===== config.mk =====
export PLATFORM = ihp-sg13g2
export DESIGN_NAME = btb_set_assoc
export DESIGN_NICKNAME = d
export VERILOG_FILES = /design/src/rtl/btb_set_assoc.sv
export SDC_FILE = /design/constraint.sdc
export NUM_CORES = 2
export LEC_CHECK = 0
export BUFFER_PORTS_ARGS = -buffer_cell sg13g2_buf_2
export CORE_MARGIN = 17
export CORE_UTILIZATION = 57
export CTS_CLUSTER_SIZE = 7
export DETAILED_ROUTE_END_ITERATION = 7
export HOLD_SLACK_MARGIN = 0.06
export PLACE_DENSITY = 0.79
export SETUP_SLACK_MARGIN = 0.02
export SLEW_MARGIN = 20
export SYNTH_ARGS = -nofsm -noshare
export SYNTH_HDL_FRONTEND = slang
export SYNTH_SLANG_ARGS = --single-unit

===== constraint.sdc =====
create_clock -name clk -period 3.49 [get_ports clk]
set_input_delay 0.698 -clock clk [delete_from_list [all_inputs] [get_ports clk]]
set_output_delay 0.698 -clock clk [all_outputs]
set_load 0.02 [all_outputs]

===== src/rtl/btb_set_assoc.sv =====
// N-way set-associative branch target buffer: same-cycle fetch lookup, EX update on the clock edge.
// Optional statistics ports/counters are built when BTB_PERF_CNT_EN is defined.
module btb_set_assoc #(
   parameter int BTB_ENTRIES = 64,
   parameter int WAYS        = 2,
   parameter int CNT_WIDTH   = 2
) (
   input  logic        clk,
   input  logic        rst,
   input  logic [31:0] fetchPc,
   output logic        fetchHit,
   output logic [31:0] fetchTarget,
   input  logic        exBranch,
   input  logic        exTaken,
   input  logic [31:0] exPc,
   input  logic [31:0] exTarget
`ifdef BTB_PERF_CNT_EN
   ,
   output logic [31:0] lookupCnt,
   output logic [31:0] hitCnt,
   output logic [31:0] allocCnt
`endif
);

   localparam int SETS        = BTB_ENTRIES / WAYS;
   localparam int INDEX_WIDTH = $clog2(SETS);
   localparam int TAG_WIDTH   = 30 - INDEX_WIDTH;
   localparam int IW          = (INDEX_WIDTH > 0) ? INDEX_WIDTH : 1;
   localparam int PW          = (WAYS > 1) ? $clog2(WAYS) : 1;
   localparam int WT          = 1 << (CNT_WIDTH - 1);
   localparam logic [CNT_WIDTH-1:0] CNT_MAX = '1;

   function automatic logic [IW-1:0] idx_of(input logic [31:0] pc);
      if (INDEX_WIDTH == 0) return '0;
      else                  return pc[IW+1:2];
   endfunction

   logic [WAYS-1:0]      valid  [SETS];
   logic [TAG_WIDTH-1:0] tagMem [SETS][WAYS];
   logic [31:0]          tgtMem [SETS][WAYS];
   logic [CNT_WIDTH-1:0] cntMem [SETS][WAYS];

   logic [IW-1:0]        fIdx, eIdx;
   logic [TAG_WIDTH-1:0] fTag, eTag;
   logic                 unused_pc_lsbs;

   assign fIdx = idx_of(fetchPc);
   assign eIdx = idx_of(exPc);
   assign fTag = fetchPc[31:INDEX_WIDTH+2];
   assign eTag = exPc[31:INDEX_WIDTH+2];
   assign unused_pc_lsbs = ^{fetchPc[1:0], exPc[1:0]};

   // Loops run downward so the lowest matching / invalid way is the one kept.
   logic          fMatch, eMatch, eHasInv;
   logic [PW-1:0] fWay, eWay, eInv, victim, curPtr;

   always_comb begin
      fMatch = 1'b0;
      fWay   = '0;
      for (int w = WAYS - 1; w >= 0; w--) begin
         if (valid[fIdx][w] && tagMem[fIdx][w] == fTag) begin
            fMatch = 1'b1;
            fWay   = PW'(w);
         end
      end
   end

   always_comb begin
      eMatch  = 1'b0;
      eWay    = '0;
      eHasInv = 1'b0;
      eInv    = '0;
      for (int w = WAYS - 1; w >= 0; w--) begin
         if (valid[eIdx][w] && tagMem[eIdx][w] == eTag) begin
            eMatch = 1'b1;
            eWay   = PW'(w);
         end
         if (!valid[eIdx][w]) begin
            eHasInv = 1'b1;
            eInv    = PW'(w);
         end
      end
   end

   assign victim      = eHasInv ? eInv : curPtr;
   assign fetchHit    = fMatch && cntMem[fIdx][fWay][CNT_WIDTH-1];
   assign fetchTarget = fMatch ? tgtMem[fIdx][fWay] : 32'h0;

   logic [CNT_WIDTH-1:0] eCnt, eCntNext;
   assign eCnt     = cntMem[eIdx][eWay];
   assign eCntNext = exTaken ? ((eCnt == CNT_MAX) ? eCnt : eCnt + 1'b1)
                             : ((eCnt == '0)      ? eCnt : eCnt - 1'b1);

   always_ff @(posedge clk) begin
      if (!rst) begin
         for (int s = 0; s < SETS; s++) valid[s] <= '0;
      end else if (exBranch && !eMatch) begin
         valid[eIdx][victim] <= 1'b1;
      end
   end

   // Payload arrays carry no reset; valid bits gate every use of them.
   always_ff @(posedge clk) begin
      if (rst && exBranch) begin
         if (eMatch) begin
            cntMem[eIdx][eWay] <= eCntNext;
            if (exTaken) tgtMem[eIdx][eWay] <= exTarget;
         end else begin
            tagMem[eIdx][victim] <= eTag;
            tgtMem[eIdx][victim] <= exTarget;
            cntMem[eIdx][victim] <= exTaken ? CNT_WIDTH'(WT) : CNT_WIDTH'(WT - 1);
         end
      end
   end

   generate
      if (WAYS > 1) begin : g_ptr
         logic [PW-1:0] ptr [SETS];
         always_ff @(posedge clk) begin
            if (!rst) begin
               for (int s = 0; s < SETS; s++) ptr[s] <= '0;
            end else if (exBranch && !eMatch && !eHasInv) begin
               ptr[eIdx] <= ptr[eIdx] + 1'b1;
            end
         end
         assign curPtr = ptr[eIdx];
      end else begin : g_noptr
         assign curPtr = '0;
      end
   endgenerate

`ifdef BTB_PERF_CNT_EN
   always_ff @(posedge clk) begin
      if (!rst) begin
         lookupCnt <= '0;
         hitCnt    <= '0;
         allocCnt  <= '0;
      end else begin
         lookupCnt <= lookupCnt + 32'd1;
         if (fetchHit)              hitCnt   <= hitCnt + 32'd1;
         if (exBranch && !eMatch)   allocCnt <= allocCnt + 32'd1;
      end
   end
`else
   // Statistics counters are not built.
`endif

endmodule


===== ihp-sg13g2_excerpts/config.mk =====
# Some lines of ihp-sg13g2/config.mk
# A value set with ?= is a default, which the design's own settings replace.
export DONT_USE_CELLS += \
sg13g2_lgcp_1 \
sg13g2_sighold \
sg13g2_slgcp_1 \
sg13g2_dfrbp_2
export IO_PLACER_V ?= Metal2
export IO_PLACER_H ?= Metal3
export CORE_MARGIN ?= 17.5
export PLACE_DENSITY ?= 0.65
export MIN_ROUTING_LAYER    ?= Metal2
export MAX_ROUTING_LAYER    ?= Metal5

===== ihp-sg13g2_excerpts/tech.lef =====
# Some lines of ihp-sg13g2/lef/sg13g2_tech.lef
LAYER Metal2
  TYPE ROUTING ;
  DIRECTION VERTICAL ;
  PITCH 0.48 ;
  WIDTH 0.20 ;
END Metal2
LAYER Metal3
  TYPE ROUTING ;
  DIRECTION HORIZONTAL ;
  PITCH 0.42 ;
  WIDTH 0.20 ;
END Metal3
LAYER Metal4
  TYPE ROUTING ;
  DIRECTION VERTICAL ;
  PITCH 0.48 ;
  WIDTH 0.20 ;
END Metal4
LAYER Metal5
  TYPE ROUTING ;
  DIRECTION HORIZONTAL ;
  PITCH 0.42 ;
  WIDTH 0.20 ;
END Metal5
# Some lines of ihp-sg13g2/lef/sg13g2_stdcell.lef
SITE CoreSite
  CLASS CORE ;
  SIZE 0.48 BY 3.78 ;
END CoreSite

===== ihp-sg13g2_excerpts/setRC.tcl =====
# Some lines of ihp-sg13g2/setRC.tcl
# kohm/um and pF/um, for estimates until the routed wires are extracted.
set_layer_rc -layer Metal2 -resistance 2.53519E-03 -capacitance 1.69121E-04
set_layer_rc -layer Metal3 -resistance 1.54329E-03 -capacitance 1.82832E-04
set_layer_rc -layer Metal4 -resistance 6.31424E-04 -capacitance 1.66454E-04
set_layer_rc -layer Metal5 -resistance 6.84051E-04 -capacitance 8.57431E-05
set_wire_rc -signal -resistance 2.07259E-03 -capacitance 1.73072E-04
set_wire_rc -clock -resistance 2.48603E-03 -capacitance 1.44812E-04

===== ihp-sg13g2_excerpts/cells.lib =====
/* Parts of the Liberty data used for synthesis and timing (excerpt, values as in the source).
   Cells: for some kinds of gate, the type with the most total area after synthesis. Some cells of
   the worst setup path after layout are included. Delay tables are given for some arcs of that
   path, cut to the rows and columns near its slews and loads. Where several tables fit an arc's
   edges, the slowest sets its delay; tables that set no delay on this path are left out. Everything
   else is left out. */
/* ihp-sg13g2/lib/sg13g2_stdcell_typ_1p20V_25C.lib */
library (sg13g2_stdcell_typ_1p20V_25C) {
  delay_model : table_lookup;
  capacitive_load_unit (1,pf);
  leakage_power_unit : "1pW";
  time_unit : "1ns";
  voltage_unit : "1V";
  nom_temperature : 25;
  nom_voltage : 1.2;
  operating_conditions (sg13g2_stdcell_typ_1p20V_25C) {
    process : 1;
    temperature : 25;
    voltage : 1.2;
  }
  lu_table_template (TIMING_DELAY_7x7ds1) {
    variable_1 : input_net_transition;
    variable_2 : total_output_net_capacitance;
  }
  cell (sg13g2_a21o_1) {
    area : 12.7008;
    cell_leakage_power : 158.296;
    pin (X) {
      direction : "output";
      function : "((A1*A2)+B1)";
      max_capacitance : 0.3;
    }
    pin (A1) {
      direction : "input";
      capacitance : 0.00271758;
      rise_capacitance : 0.00270998;
      fall_capacitance : 0.00272519;
    }
    pin (A2) {
      direction : "input";
      capacitance : 0.00280734;
      rise_capacitance : 0.00285139;
      fall_capacitance : 0.00276328;
    }
    pin (B1) {
      direction : "input";
      capacitance : 0.00263163;
      rise_capacitance : 0.00269596;
      fall_capacitance : 0.00256731;
    }
  }
  cell (sg13g2_buf_4) {
    area : 14.5152;
    pin (X) {
      direction : "output";
      function : "A";
      max_capacitance : 1.2;
      timing () {
        related_pin : "A";
        timing_sense : positive_unate;
        timing_type : combinational;
        cell_fall (TIMING_DELAY_7x7ds1) {
          index_1 ("0.3294, 0.6408, 1.263");
          index_2 ("0.001, 0.0936");
          values ( \
            "0.159644, 0.231784", \
            "0.206049, 0.287523", \
            "0.260422, 0.356317" \
          );
        }
      }
    }
    pin (A) {
      direction : "input";
      capacitance : 0.00370215;
      rise_capacitance : 0.0038592;
      fall_capacitance : 0.00354511;
    }
  }
  cell (sg13g2_buf_8) {
    area : 23.5872;
    cell_leakage_power : 692.69;
    pin (X) {
      direction : "output";
      function : "A";
      max_capacitance : 2.4;
      timing () {
        related_pin : "A";
        timing_sense : positive_unate;
        timing_type : combinational;
        cell_rise (TIMING_DELAY_7x7ds1) {
          index_1 ("0.0186, 0.0966, 0.174");
          index_2 ("0.001, 0.1872");
          values ( \
            "0.0558704, 0.128711", \
            "0.0936785, 0.167695", \
            "0.118276, 0.194256" \
          );
        }
      }
    }
    pin (A) {
      direction : "input";
      capacitance : 0.00856578;
      rise_capacitance : 0.00870885;
      fall_capacitance : 0.00842272;
    }
  }
  cell (sg13g2_dfrbpq_1) {
    area : 48.9888;
    cell_leakage_power : 510.516;
    pin (Q) {
      direction : "output";
      function : "IQ";
      max_capacitance : 0.3;
    }
    pin (CLK) {
      direction : "input";
      capacitance : 0.00276968;
      rise_capacitance : 0.00296935;
      fall_capacitance : 0.00253673;
    }
    pin (D) {
      direction : "input";
      capacitance : 0.00141962;
      rise_capacitance : 0.00140953;
      fall_capacitance : 0.00142972;
    }
    pin (RESET_B) {
      direction : "input";
      capacitance : 0.00508666;
      rise_capacitance : 0.00509659;
      fall_capacitance : 0.00507838;
    }
    ff (IQ,IQN) {
      clear : "RESET_B'";
      clocked_on : "CLK";
      next_state : "D";
    }
  }
  cell (sg13g2_mux2_1) {
    area : 18.144;
    cell_leakage_power : 246.339;
    pin (X) {
      direction : "output";
      function : "(!S*A0)+(S*A1)";
      max_capacitance : 0.3;
    }
    pin (A0) {
      direction : "input";
      capacitance : 0.00278055;
      rise_capacitance : 0.00282301;
      fall_capacitance : 0.00273808;
    }
    pin (A1) {
      direction : "input";
      capacitance : 0.00288461;
      rise_capacitance : 0.0029269;
      fall_capacitance : 0.00284232;
    }
    pin (S) {
      direction : "input";
      capacitance : 0.00505031;
      rise_capacitance : 0.00509659;
      fall_capacitance : 0.00500403;
    }
  }
  cell (sg13g2_mux2_2) {
    area : 19.9584;
    pin (X) {
      direction : "output";
      function : "(!S*A0)+(S*A1)";
      max_capacitance : 0.6;
      timing () {
        related_pin : "A1";
        timing_sense : positive_unate;
        timing_type : combinational;
        cell_rise (TIMING_DELAY_7x7ds1) {
          index_1 ("0.0186, 0.0966");
          index_2 ("0.001, 0.0468");
          values ( \
            "0.0843377, 0.16754", \
            "0.120523, 0.205087" \
          );
        }
      }
    }
    pin (A0) {
      direction : "input";
      capacitance : 0.00277208;
      rise_capacitance : 0.00281155;
      fall_capacitance : 0.0027326;
    }
    pin (A1) {
      direction : "input";
      capacitance : 0.00287527;
      rise_capacitance : 0.00291488;
      fall_capacitance : 0.00283566;
    }
    pin (S) {
      direction : "input";
      capacitance : 0.00504218;
      rise_capacitance : 0.0050886;
      fall_capacitance : 0.00499575;
    }
  }
  cell (sg13g2_nand4_1) {
    area : 10.8864;
    pin (Y) {
      direction : "output";
      function : "!(A*B*C*D)";
      max_capacitance : 0.3;
      timing () {
        related_pin : "C";
        timing_sense : negative_unate;
        timing_type : combinational;
        cell_fall (TIMING_DELAY_7x7ds1) {
          index_1 ("0.0186, 0.0966");
          index_2 ("0.001, 0.0234");
          values ( \
            "0.0791897, 0.257114", \
            "0.10484, 0.287102" \
          );
        }
      }
    }
    pin (A) {
      direction : "input";
      capacitance : 0.00287103;
      rise_capacitance : 0.00290247;
      fall_capacitance : 0.00283958;
    }
    pin (B) {
      direction : "input";
      capacitance : 0.00301034;
      rise_capacitance : 0.00310698;
      fall_capacitance : 0.00291369;
    }
    pin (C) {
      direction : "input";
      capacitance : 0.00302907;
      rise_capacitance : 0.00313842;
      fall_capacitance : 0.00291972;
    }
    pin (D) {
      direction : "input";
      capacitance : 0.00299934;
      rise_capacitance : 0.00312127;
      fall_capacitance : 0.00287742;
    }
  }
  cell (sg13g2_nor2_2) {
    area : 10.8864;
    pin (Y) {
      direction : "output";
      function : "!(A+B)";
      max_capacitance : 0.3;
      timing () {
        related_pin : "A";
        timing_sense : negative_unate;
        timing_type : combinational;
        cell_rise (TIMING_DELAY_7x7ds1) {
          index_1 ("0.0186, 0.0966");
          index_2 ("0.001, 0.0234");
          values ( \
            "0.0393946, 0.106203", \
            "0.0627281, 0.136898" \
          );
        }
      }
    }
    pin (A) {
      direction : "input";
      capacitance : 0.00580332;
      rise_capacitance : 0.0057576;
      fall_capacitance : 0.00584904;
    }
    pin (B) {
      direction : "input";
      capacitance : 0.00560432;
      rise_capacitance : 0.00575112;
      fall_capacitance : 0.00545751;
    }
  }
  cell (sg13g2_nor3_1) {
    area : 9.072;
    cell_leakage_power : 95.0841;
    pin (Y) {
      direction : "output";
      function : "!(A+B+C)";
      max_capacitance : 0.3;
    }
    pin (A) {
      direction : "input";
      capacitance : 0.00301098;
      rise_capacitance : 0.00297013;
      fall_capacitance : 0.00305182;
    }
    pin (B) {
      direction : "input";
      capacitance : 0.00302226;
      rise_capacitance : 0.00301265;
      fall_capacitance : 0.00303188;
    }
    pin (C) {
      direction : "input";
      capacitance : 0.00289876;
      rise_capacitance : 0.00297618;
      fall_capacitance : 0.00282134;
    }
  }
  cell (sg13g2_nor3_2) {
    area : 16.3296;
    pin (Y) {
      direction : "output";
      function : "!(A+B+C)";
      max_capacitance : 0.6;
      timing () {
        related_pin : "C";
        timing_sense : negative_unate;
        timing_type : combinational;
        cell_rise (TIMING_DELAY_7x7ds1) {
          index_1 ("0.0966, 0.174");
          index_2 ("0.001, 0.0468");
          values ( \
            "0.0695274, 0.282839", \
            "0.0837911, 0.313448" \
          );
        }
      }
    }
    pin (A) {
      direction : "input";
      capacitance : 0.00575969;
      rise_capacitance : 0.00569391;
      fall_capacitance : 0.00582547;
    }
    pin (B) {
      direction : "input";
      capacitance : 0.0057518;
      rise_capacitance : 0.00575015;
      fall_capacitance : 0.00575344;
    }
    pin (C) {
      direction : "input";
      capacitance : 0.00557185;
      rise_capacitance : 0.00574315;
      fall_capacitance : 0.00540054;
    }
  }
  cell (sg13g2_xor2_1) {
    area : 14.5152;
    pin (X) {
      direction : "output";
      function : "(A^B)";
      max_capacitance : 0.3;
      timing () {
        related_pin : "B";
        timing_sense : positive_unate;
        timing_type : combinational;
        when : "!A";
        cell_fall (TIMING_DELAY_7x7ds1) {
          index_1 ("0.0186, 0.0966");
          index_2 ("0.001, 0.0234, 0.039");
          values ( \
            "0.0809645, 0.141876, 0.177067", \
            "0.112178, 0.174534, 0.210026" \
          );
        }
      }
    }
    pin (A) {
      direction : "input";
      capacitance : 0.00574527;
      rise_capacitance : 0.00581365;
      fall_capacitance : 0.00567688;
    }
    pin (B) {
      direction : "input";
      capacitance : 0.00513561;
      rise_capacitance : 0.00521677;
      fall_capacitance : 0.00505445;
    }
  }
}

; Word-level counts from Yosys, hierarchy flattened
; Memories as Yosys holds them, arrays and structs flattened.
; Index checks and enable logic that the tools add are counted.
[op_classes]
add_sub_neg = 3
order_cmp = 7
n_eq_ne = 5
muxes = 129
bitwise = 71
reduce_logical = 16
[op_table]
columns = cell, n
row1 = two-way mux 32 bit, 6
row2 = two-way mux 64 bit, 2
row3 = equality test 25 bit, 4
row4 = two-way mux 1 bit, 94
row5 = bitwise OR 1 bit, 68
row6 = demux 32 bit (select 1 bit), 2
row7 = two-way mux 50 bit, 1
row8 = two-way mux 2 bit, 15
row9 = demux 25 bit (select 1 bit), 1
row10 = two-way mux 25 bit, 1
row11 = logical AND 1 bit, 11
row12 = two-way mux 5 bit, 2
row13 = two-way mux 4 bit, 2
row14 = ">= comparator 2 bit, second input constant", 3
row15 = NOT 1 -> 2 bit, 3
row16 = demux 2 bit (select 1 bit), 2
row17 = "less-than comparator 2 x 1 -> 1 bit, second input constant", 2
row18 = "adder 2 x 1 -> 2 bit, second input constant", 1
row19 = "equality test 2 bit, second input constant", 1
row20 = zero test 1 bit, 2
row21 = zero test 2 bit, 1
row22 = "less-than comparator 1 x 2 -> 1 bit, second input constant", 1
row23 = OR reduction 2 bit, 1
row24 = "subtractor 2 x 1 -> 2 bit, second input constant", 1
row25 = other kinds (4), 4
[word_totals]
reg_bits = 0
mem_bits_rw = 3872
inputBits = 100
output_inout_bits = 33
word_cells = 236
n_memories = 5
[memory_table]
columns = name, depth, word_bits, rd, rd_clocked_by_memory_dff, wr, line
row1 = tgtMem, 32, 64, 1, 0, 1, 40  ; logic [31:0] tgtMem [SETS][WAYS];
row2 = tagMem, 32, 50, 2, 0, 1, 39  ; logic [TAG_WIDTH-1:0] tagMem [SETS][WAYS];
row3 = cntMem, 32, 4, 2, 0, 1, 41  ; logic [CNT_WIDTH-1:0] cntMem [SETS][WAYS];
row4 = valid, 32, 2, 2, 0, 32, 38  ; logic [WAYS-1:0] valid [SETS];
row5 = g_ptr.ptr, 32, 1, 1, 0, 32, 118  ; logic [PW-1:0] ptr [SETS];

; Longest topological paths before layout
; An unclocked memory read counts as a cell.
[logic_depth]
word_depth = 13
mapped_depth = 22
mapped_depth_nobuf = 11

; Least setup slack after synthesis
; No wires, ideal clock.
[synth_timing]
path_type = in2out
from = in fetchPc[4]
to = out fetchTarget[10]
arrival_time_ns = 2.743
required_time_ns = 2.792
path_slack_ns = 0.049
path_stages = 13
n_path_buf = 6
path_cell_list = buf_4 buf_4 buf_2 buf_2 mux4_1 mux4_1 mux2_1 xor2_1 nor4_1 nand4_1 buf_2 buf_4 mux2_1
[synth_between]
elab_chain_len = 10
elab_cells_between_ends = 15
classes_between = eq/ne (2) / mux (7) / bitwise (1) / reduce/logical (2) / memory (3)
[synth_rtl]
columns = item, line
row1 = from (decl), 10  ; input logic [31:0] fetchPc,
row2 = memory (32 x 50 bit), n/a
row3 = equality test 25 bit, 61  ; if (valid[fIdx][w] && tagMem[fIdx][w] == fTag) begin
row4 = logical AND 1 bit, 61
row5 = two-way mux 1 bit (2 in a row), 61
row6 = NOT 1 -> 2 bit (not written as such), 87  ; assign fetchTarget = fMatch ? tgtMem[fIdx][fWay] : 32'h0;
row7 = two-way mux 32 bit (not written as such) (3 in a row), 87
row8 = two-way mux 32 bit *, 87
row9 = to (decl), 12  ; output logic [31:0] fetchTarget,
; Every way passes the cells marked *; elsewhere a longest branch is shown, timed or not. The select of a mux whose other input is x is not followed.

; Worst setup path after layout
[layout_timing]
from = in fetchPc[5]
to = out fetchTarget[16]
; The elaborated chain is that of the path after synthesis.

; Use of the excerpt's cells after synthesis
[synth_cells_by_type]
columns = cell_type, n, total_area_um2
row1 = dfrbpq_1, 3872, 189684.6
row2 = mux2_1, 3570, 64774.1
row3 = a21o_1, 1058, 13437.4
row4 = nor3_1, 1037, 9407.7
row5 = buf_8, 389, 9175.4
row6 = buf_4, 387, 5617.4
row7 = nand4_1, 201, 2188.2
row8 = xor2_1, 24, 348.4
row9 = nor3_2, 4, 65.3
row10 = nor2_2, 1, 10.9
row11 = other types (27), 4247, 77292.9
row12 = total, 14790, 372002.3

; Slew, load and delay along the final worst setup path
; Loads are pin plus wire capacitance. Wire resistance can move a delay away from a plain table lookup.
[layout_launch]
path_type = in2out
port_arrival_ns = 0.6980
[layout_path_arcs]
columns = cell_type, pins, edge_in_out, input_wire_delay_ns, in_slew_ns, fanout, load_pF, arc_delay_ns, t_out_ns
row1 = buf_2, A->X, rise->rise, 0.0000, 0.0001, 3, 0.0397, 0.1056, 0.8036
row2 = buf_2, A->X, rise->rise, 0.0009, 0.0892, 7, 0.1229, 0.2585, 1.0630
row3 = buf_2, A->X, rise->rise, 0.0091, 0.2562, 5, 0.0679, 0.2391, 1.3111
row4 = mux4_1, S1->X, rise->fall, 0.0037, 0.1455, 1, 0.0052, 0.1701, 1.4849
row5 = mux2_1, A0->X, fall->fall, 0.0000, 0.0438, 1, 0.0191, 0.1676, 1.6526
row6 = xor2_1, B->X, fall->fall, 0.0005, 0.0834, 1, 0.0090, 0.1291, 1.7822
row7 = nor4_2, B->Y, fall->rise, 0.0001, 0.0859, 1, 0.0146, 0.2099, 1.9921
row8 = buf_2, A->X, rise->rise, 0.0003, 0.1876, 1, 0.0090, 0.1335, 2.1259
row9 = nand4_1, C->Y, rise->fall, 0.0001, 0.0367, 1, 0.0086, 0.1454, 2.2714
row10 = nor3_2, C->Y, fall->rise, 0.0001, 0.1533, 1, 0.0043, 0.0960, 2.3675
row11 = nand4_1, D->Y, rise->fall, 0.0000, 0.0833, 1, 0.0768, 0.7005, 3.0680
row12 = buf_4, A->X, fall->fall, 0.0080, 0.8444, 4, 0.0728, 0.2877, 3.3638
row13 = buf_1, A->X, fall->fall, 0.0022, 0.0958, 1, 0.0081, 0.1030, 3.4690
row14 = nor2_2, A->Y, fall->rise, 0.0001, 0.0358, 1, 0.0043, 0.0545, 3.5236
row15 = buf_2, A->X, rise->rise, 0.0000, 0.0577, 1, 0.0227, 0.1080, 3.6316
row16 = mux2_2, A1->X, rise->rise, 0.0008, 0.0568, 1, 0.0442, 0.1788, 3.8111
row17 = buf_8, A->X, rise->rise, 0.0038, 0.1091, 1, 0.0298, 0.1089, 3.9239
[layout_path_end]
arrival_time_ns = 3.9246
required_time_ns = 2.7920
path_slack_ns = -1.1326

==> flow_metrics.tcl <==
set metrics [dict create \
    drc 0 \
    grt_pass1_vias 147410 \
    vias 148220 \
    slowest_delay_ns 0.70 \
    die_area_sq_um 709000 \
    synth.area.top_cells "dfrbpq_1 (51%), mux2_1 (17%), mux4_1 (13%)" \
    violations "max-fanout violations, negative setup slack" \
    worst_slew_pin_slew_ns 0.844 \
    numCtsBuffers 751 \
    synthDominantCellAreaShare_pct 51.0 \
    synth.distinct_cells 37 \
    grt_max_degree 17 \
    drt_iter0_markers 12596 \
    setup_viol 111 \
    power_mw 123 \
    vias_per_cell 7.03 \
    end_kind "output port" \
    antenna_found_initial 20 \
    startpoint_type "primary input" \
    maxCapViolCount 0 \
    clock_sinks 3872 \
    synth_area_leader_cell "dfrbpq_1" \
    cts_tree "done" \
    maxSlewHeadroom_pct 66.3 \
    routedWlPerCell_microns 44.7 \
    p_switching_mw 20.6 \
    fin_crit_sh_pct 132 \
    io_buffer_count 128 \
    path_cells "buf_2, buf_2, buf_2, mux4_1, mux2_1, xor2_1, nor4_2, buf_2, nand4_1, nor3_2, nand4_1, buf_4, buf_1, nor2_2, buf_2, mux2_2, buf_8" \
    fanout_violations 4 \
    synth.yosys.seq_area_share_pct 51.0 \
    switching_share_pct 16.8 \
    required_ns 2.79 \
    path_clk_slew_ns 0.02 \
    drt_wl_total_microns 943000 \
    hp-class "flip-flop to flip-flop" \
    postSynthCellCount 14790 \
    ctsHtreeMaxLevel 7 \
    synthTopCellsByCount "dfrbpq_1 (3872), mux2_1 (3570), mux4_1 (1237)" \
    antenna_left 0 \
    n_tap_cell 0 \
    power_density_nw_per_um2 267 \
    p_int_mw 102 \
    ys_ff_latch 3872 \
    cts.path.max_buffers 5 \
    place.gp.congestion 0.530 \
    drtPass1Iterations 5 \
    fmax_mhz 216 \
    finish.instance_area_sq_um 459000 \
    root_buffer "buf_16" \
    place_area_sq_um 422000 \
    grt_pass1_wl_microns 1330000 \
    timing.critical_path.buf_inv 8 \
    drv_slew 0 \
    initial_core_util_pct 57.2 \
    whs_ns 0.302 \
    cpMaxStageDelayCell "nand4_1" \
    cts_hold_buf 0 \
    cp_max_fo 7 \
    yosysWarnings 1 \
    area_delta_synth_final_pct 23.4 \
    coreArea_sq_um 650000 \
    pwr-share-seq_pct 53.4 \
    grt_setup_unrepaired "true" \
    arrival_ns 3.92 \
    synth_flop_cell "dfrbpq_1" \
    avgSynthCellArea_sq_um 25.2 \
    grt.overflow.total 0 \
    ir_drop_mv 10.6 \
    fin_skew_ns 0.0330 \
    fin_nets 21141 \
    yosysMostFrequentCell "dfrbpq_1" \
    dp_hpwl_microns 702000 \
    cpMostUsedCell "buf_2" \
    drive_gt1_share_pct 13.7 \
    grt_usage_pct 16.6 \
    finalCriticalPeriod_ns 4.62 \
    power_frac_comb_pct 7.1 \
    row_count 213 \
    status "complete, but fails checks" \
    finalHoldViolCount 0 \
    layout_setup_ws_ns -1.13 \
    worstSkewPairLatency_ns 0.57 \
    critPathTopFamily "buffers and inverters" \
    die_h_microns 842 \
    syn_area_sq_um 372000 \
    die_x_microns 842 \
    num_io_pins 133 \
    p_leak_nw 16100 \
    p_clk_share_pct 39.5 \
    path_class "primary input to output port" \
]
## worst register-to-register path, delay by kind of cell (launching register included)
| family | cells | stage delay (ns) |
|---|---|---|
| buffers and inverters | 8 | 1.12 |
| and+or+nand+nor | 7 | 1.04 |
| xor gates and xnor gates | 1 | 0.09 |
| AOI/OAI and AO/OA | 2 | 0.33 |
| DFF | 1 | 0.20 |
| muxes | 1 | 0.14 |
## per-stage QoR
stage,setup TNS (ns),setup slack (ns),cells,util (%)
after floorplan,0,0.0486,18661,-
after global placement,-2285.56,-1.59,20260,64.8
after detailed placement,-2395.45,-1.55,20268,64.8
after CTS,-37.12,-1.16,21070,70.5
after global routing,-40.41,-1.27,21087,70.6
final,-36.92,-1.13,21088,70.6
## repair_timing
| action | in CTS | in global routing |
|---|---|---|
| setup buffers | 10 | 13 |
| endpoints found under the setup margin | 339 | 3355 |
| pin swaps | 22 | 14 |
| gates resized for setup | 79 | 58 |
## layout by cell type (no fill, tap or decap), types with 5 or more instances in the layout
cell	n
nor4_2	37
nor3_2	5
mux4_1	1237
nor2b_1	55
nand2b_1	57
nand3_1	684
nor2_1	188
a22oi_1	61
buf_16	1017
nand2_2	20
nor3_1	1036
and2_1	60
a21o_1	1057
xnor2_1	86
buf_2	620
antennanp	5
nand4_1	201
buf_8	726
a21oi_1	121
nand2_1	299
inv_1	6
dfrbpq_1	3872
and4_1	22
buf_4	417
mux2_2	7
tiehi	3872
nor4_1	55
nor2_2	25
mux2_1	3563
o21ai_1	106
buf_1	1528
xor2_1	24
## per-layer routing
metal | share of wire, % | vias up | global-route usage, % | wire (microns)
Metal1 | - | 68242 | - | -
Metal2 | 48 | 72102 | 38.9 | 452000
Metal3 | 44 | 7661 | 26.7 | 417000
Metal4 | 7.6 | 215 | 1.77 | 71200
Metal5 | 0.22 | - | 0.0264 | 2060
## power by group through the flow
| stage | clock network, mW | logic (mW) | registers (mW) |
|---|---|---|---|
| 6_report | 48.4 | 8.73 | 65.4 |
| 5_1_grt | 49.8 | 9.16 | 65.6 |
| 4_1_cts | 48.1 | 8.45 | 65.4 |
| 3_5_place_dp | 0 | 8.33 | 65.8 |
| 3_3_place_gp | 0 | 8.19 | 65.7 |
| 2_1_floorplan | 0 | 6.22 | 65.2 |
## sequential cells by signal (all words and copies together), names as in the netlist
name       flops
cntMem       128
valid         64
g_ptr.ptr     32
tagMem      1600
tgtMem      2048
## path summary, 6_finish.rpt
path | start | end | slack [ns] | cells after the start
min reg2reg | cntMem[8][0]$_DFFE_PP_ | cntMem[8][0]$_DFFE_PP_ | 0.30 | 2
max reg2reg | tagMem[8][28]$_DFFE_PP_ | tgtMem[14][45]$_DFFE_PP_ | 0.47 | 19
min | cntMem[8][0]$_DFFE_PP_ | cntMem[8][0]$_DFFE_PP_ | 0.30 | 2
max | fetchPc[5] | fetchTarget[16] | -1.13 | 17
## cells by family after synthesis
kind of cell | count (synthesis) | share of synthesized area [%]
multiplexers | 4807 | 30.1
flip-flops | 3872 | 51.0
AND/OR/NAND/NOR | 2759 | 6.76
buffers and inverters | 1892 | 7.38
AO/OA/AOI/OAI | 1349 | 4.36
XOR/XNOR | 110 | 0.429
other | 1 | 0.00195
## final cells by class
class	instances	area, sq um
antenna	5	27.2
clock buffer	794	36000
clock inverter	1	5.44
fill	25017	191000
inverter	5	27.2
multi-input combinational	9025	155000
sequential	3872	190000
tie	3872	28100
timing repair buffer	3514	50000
No activity file was read; power rests on OpenSTA's default activity.
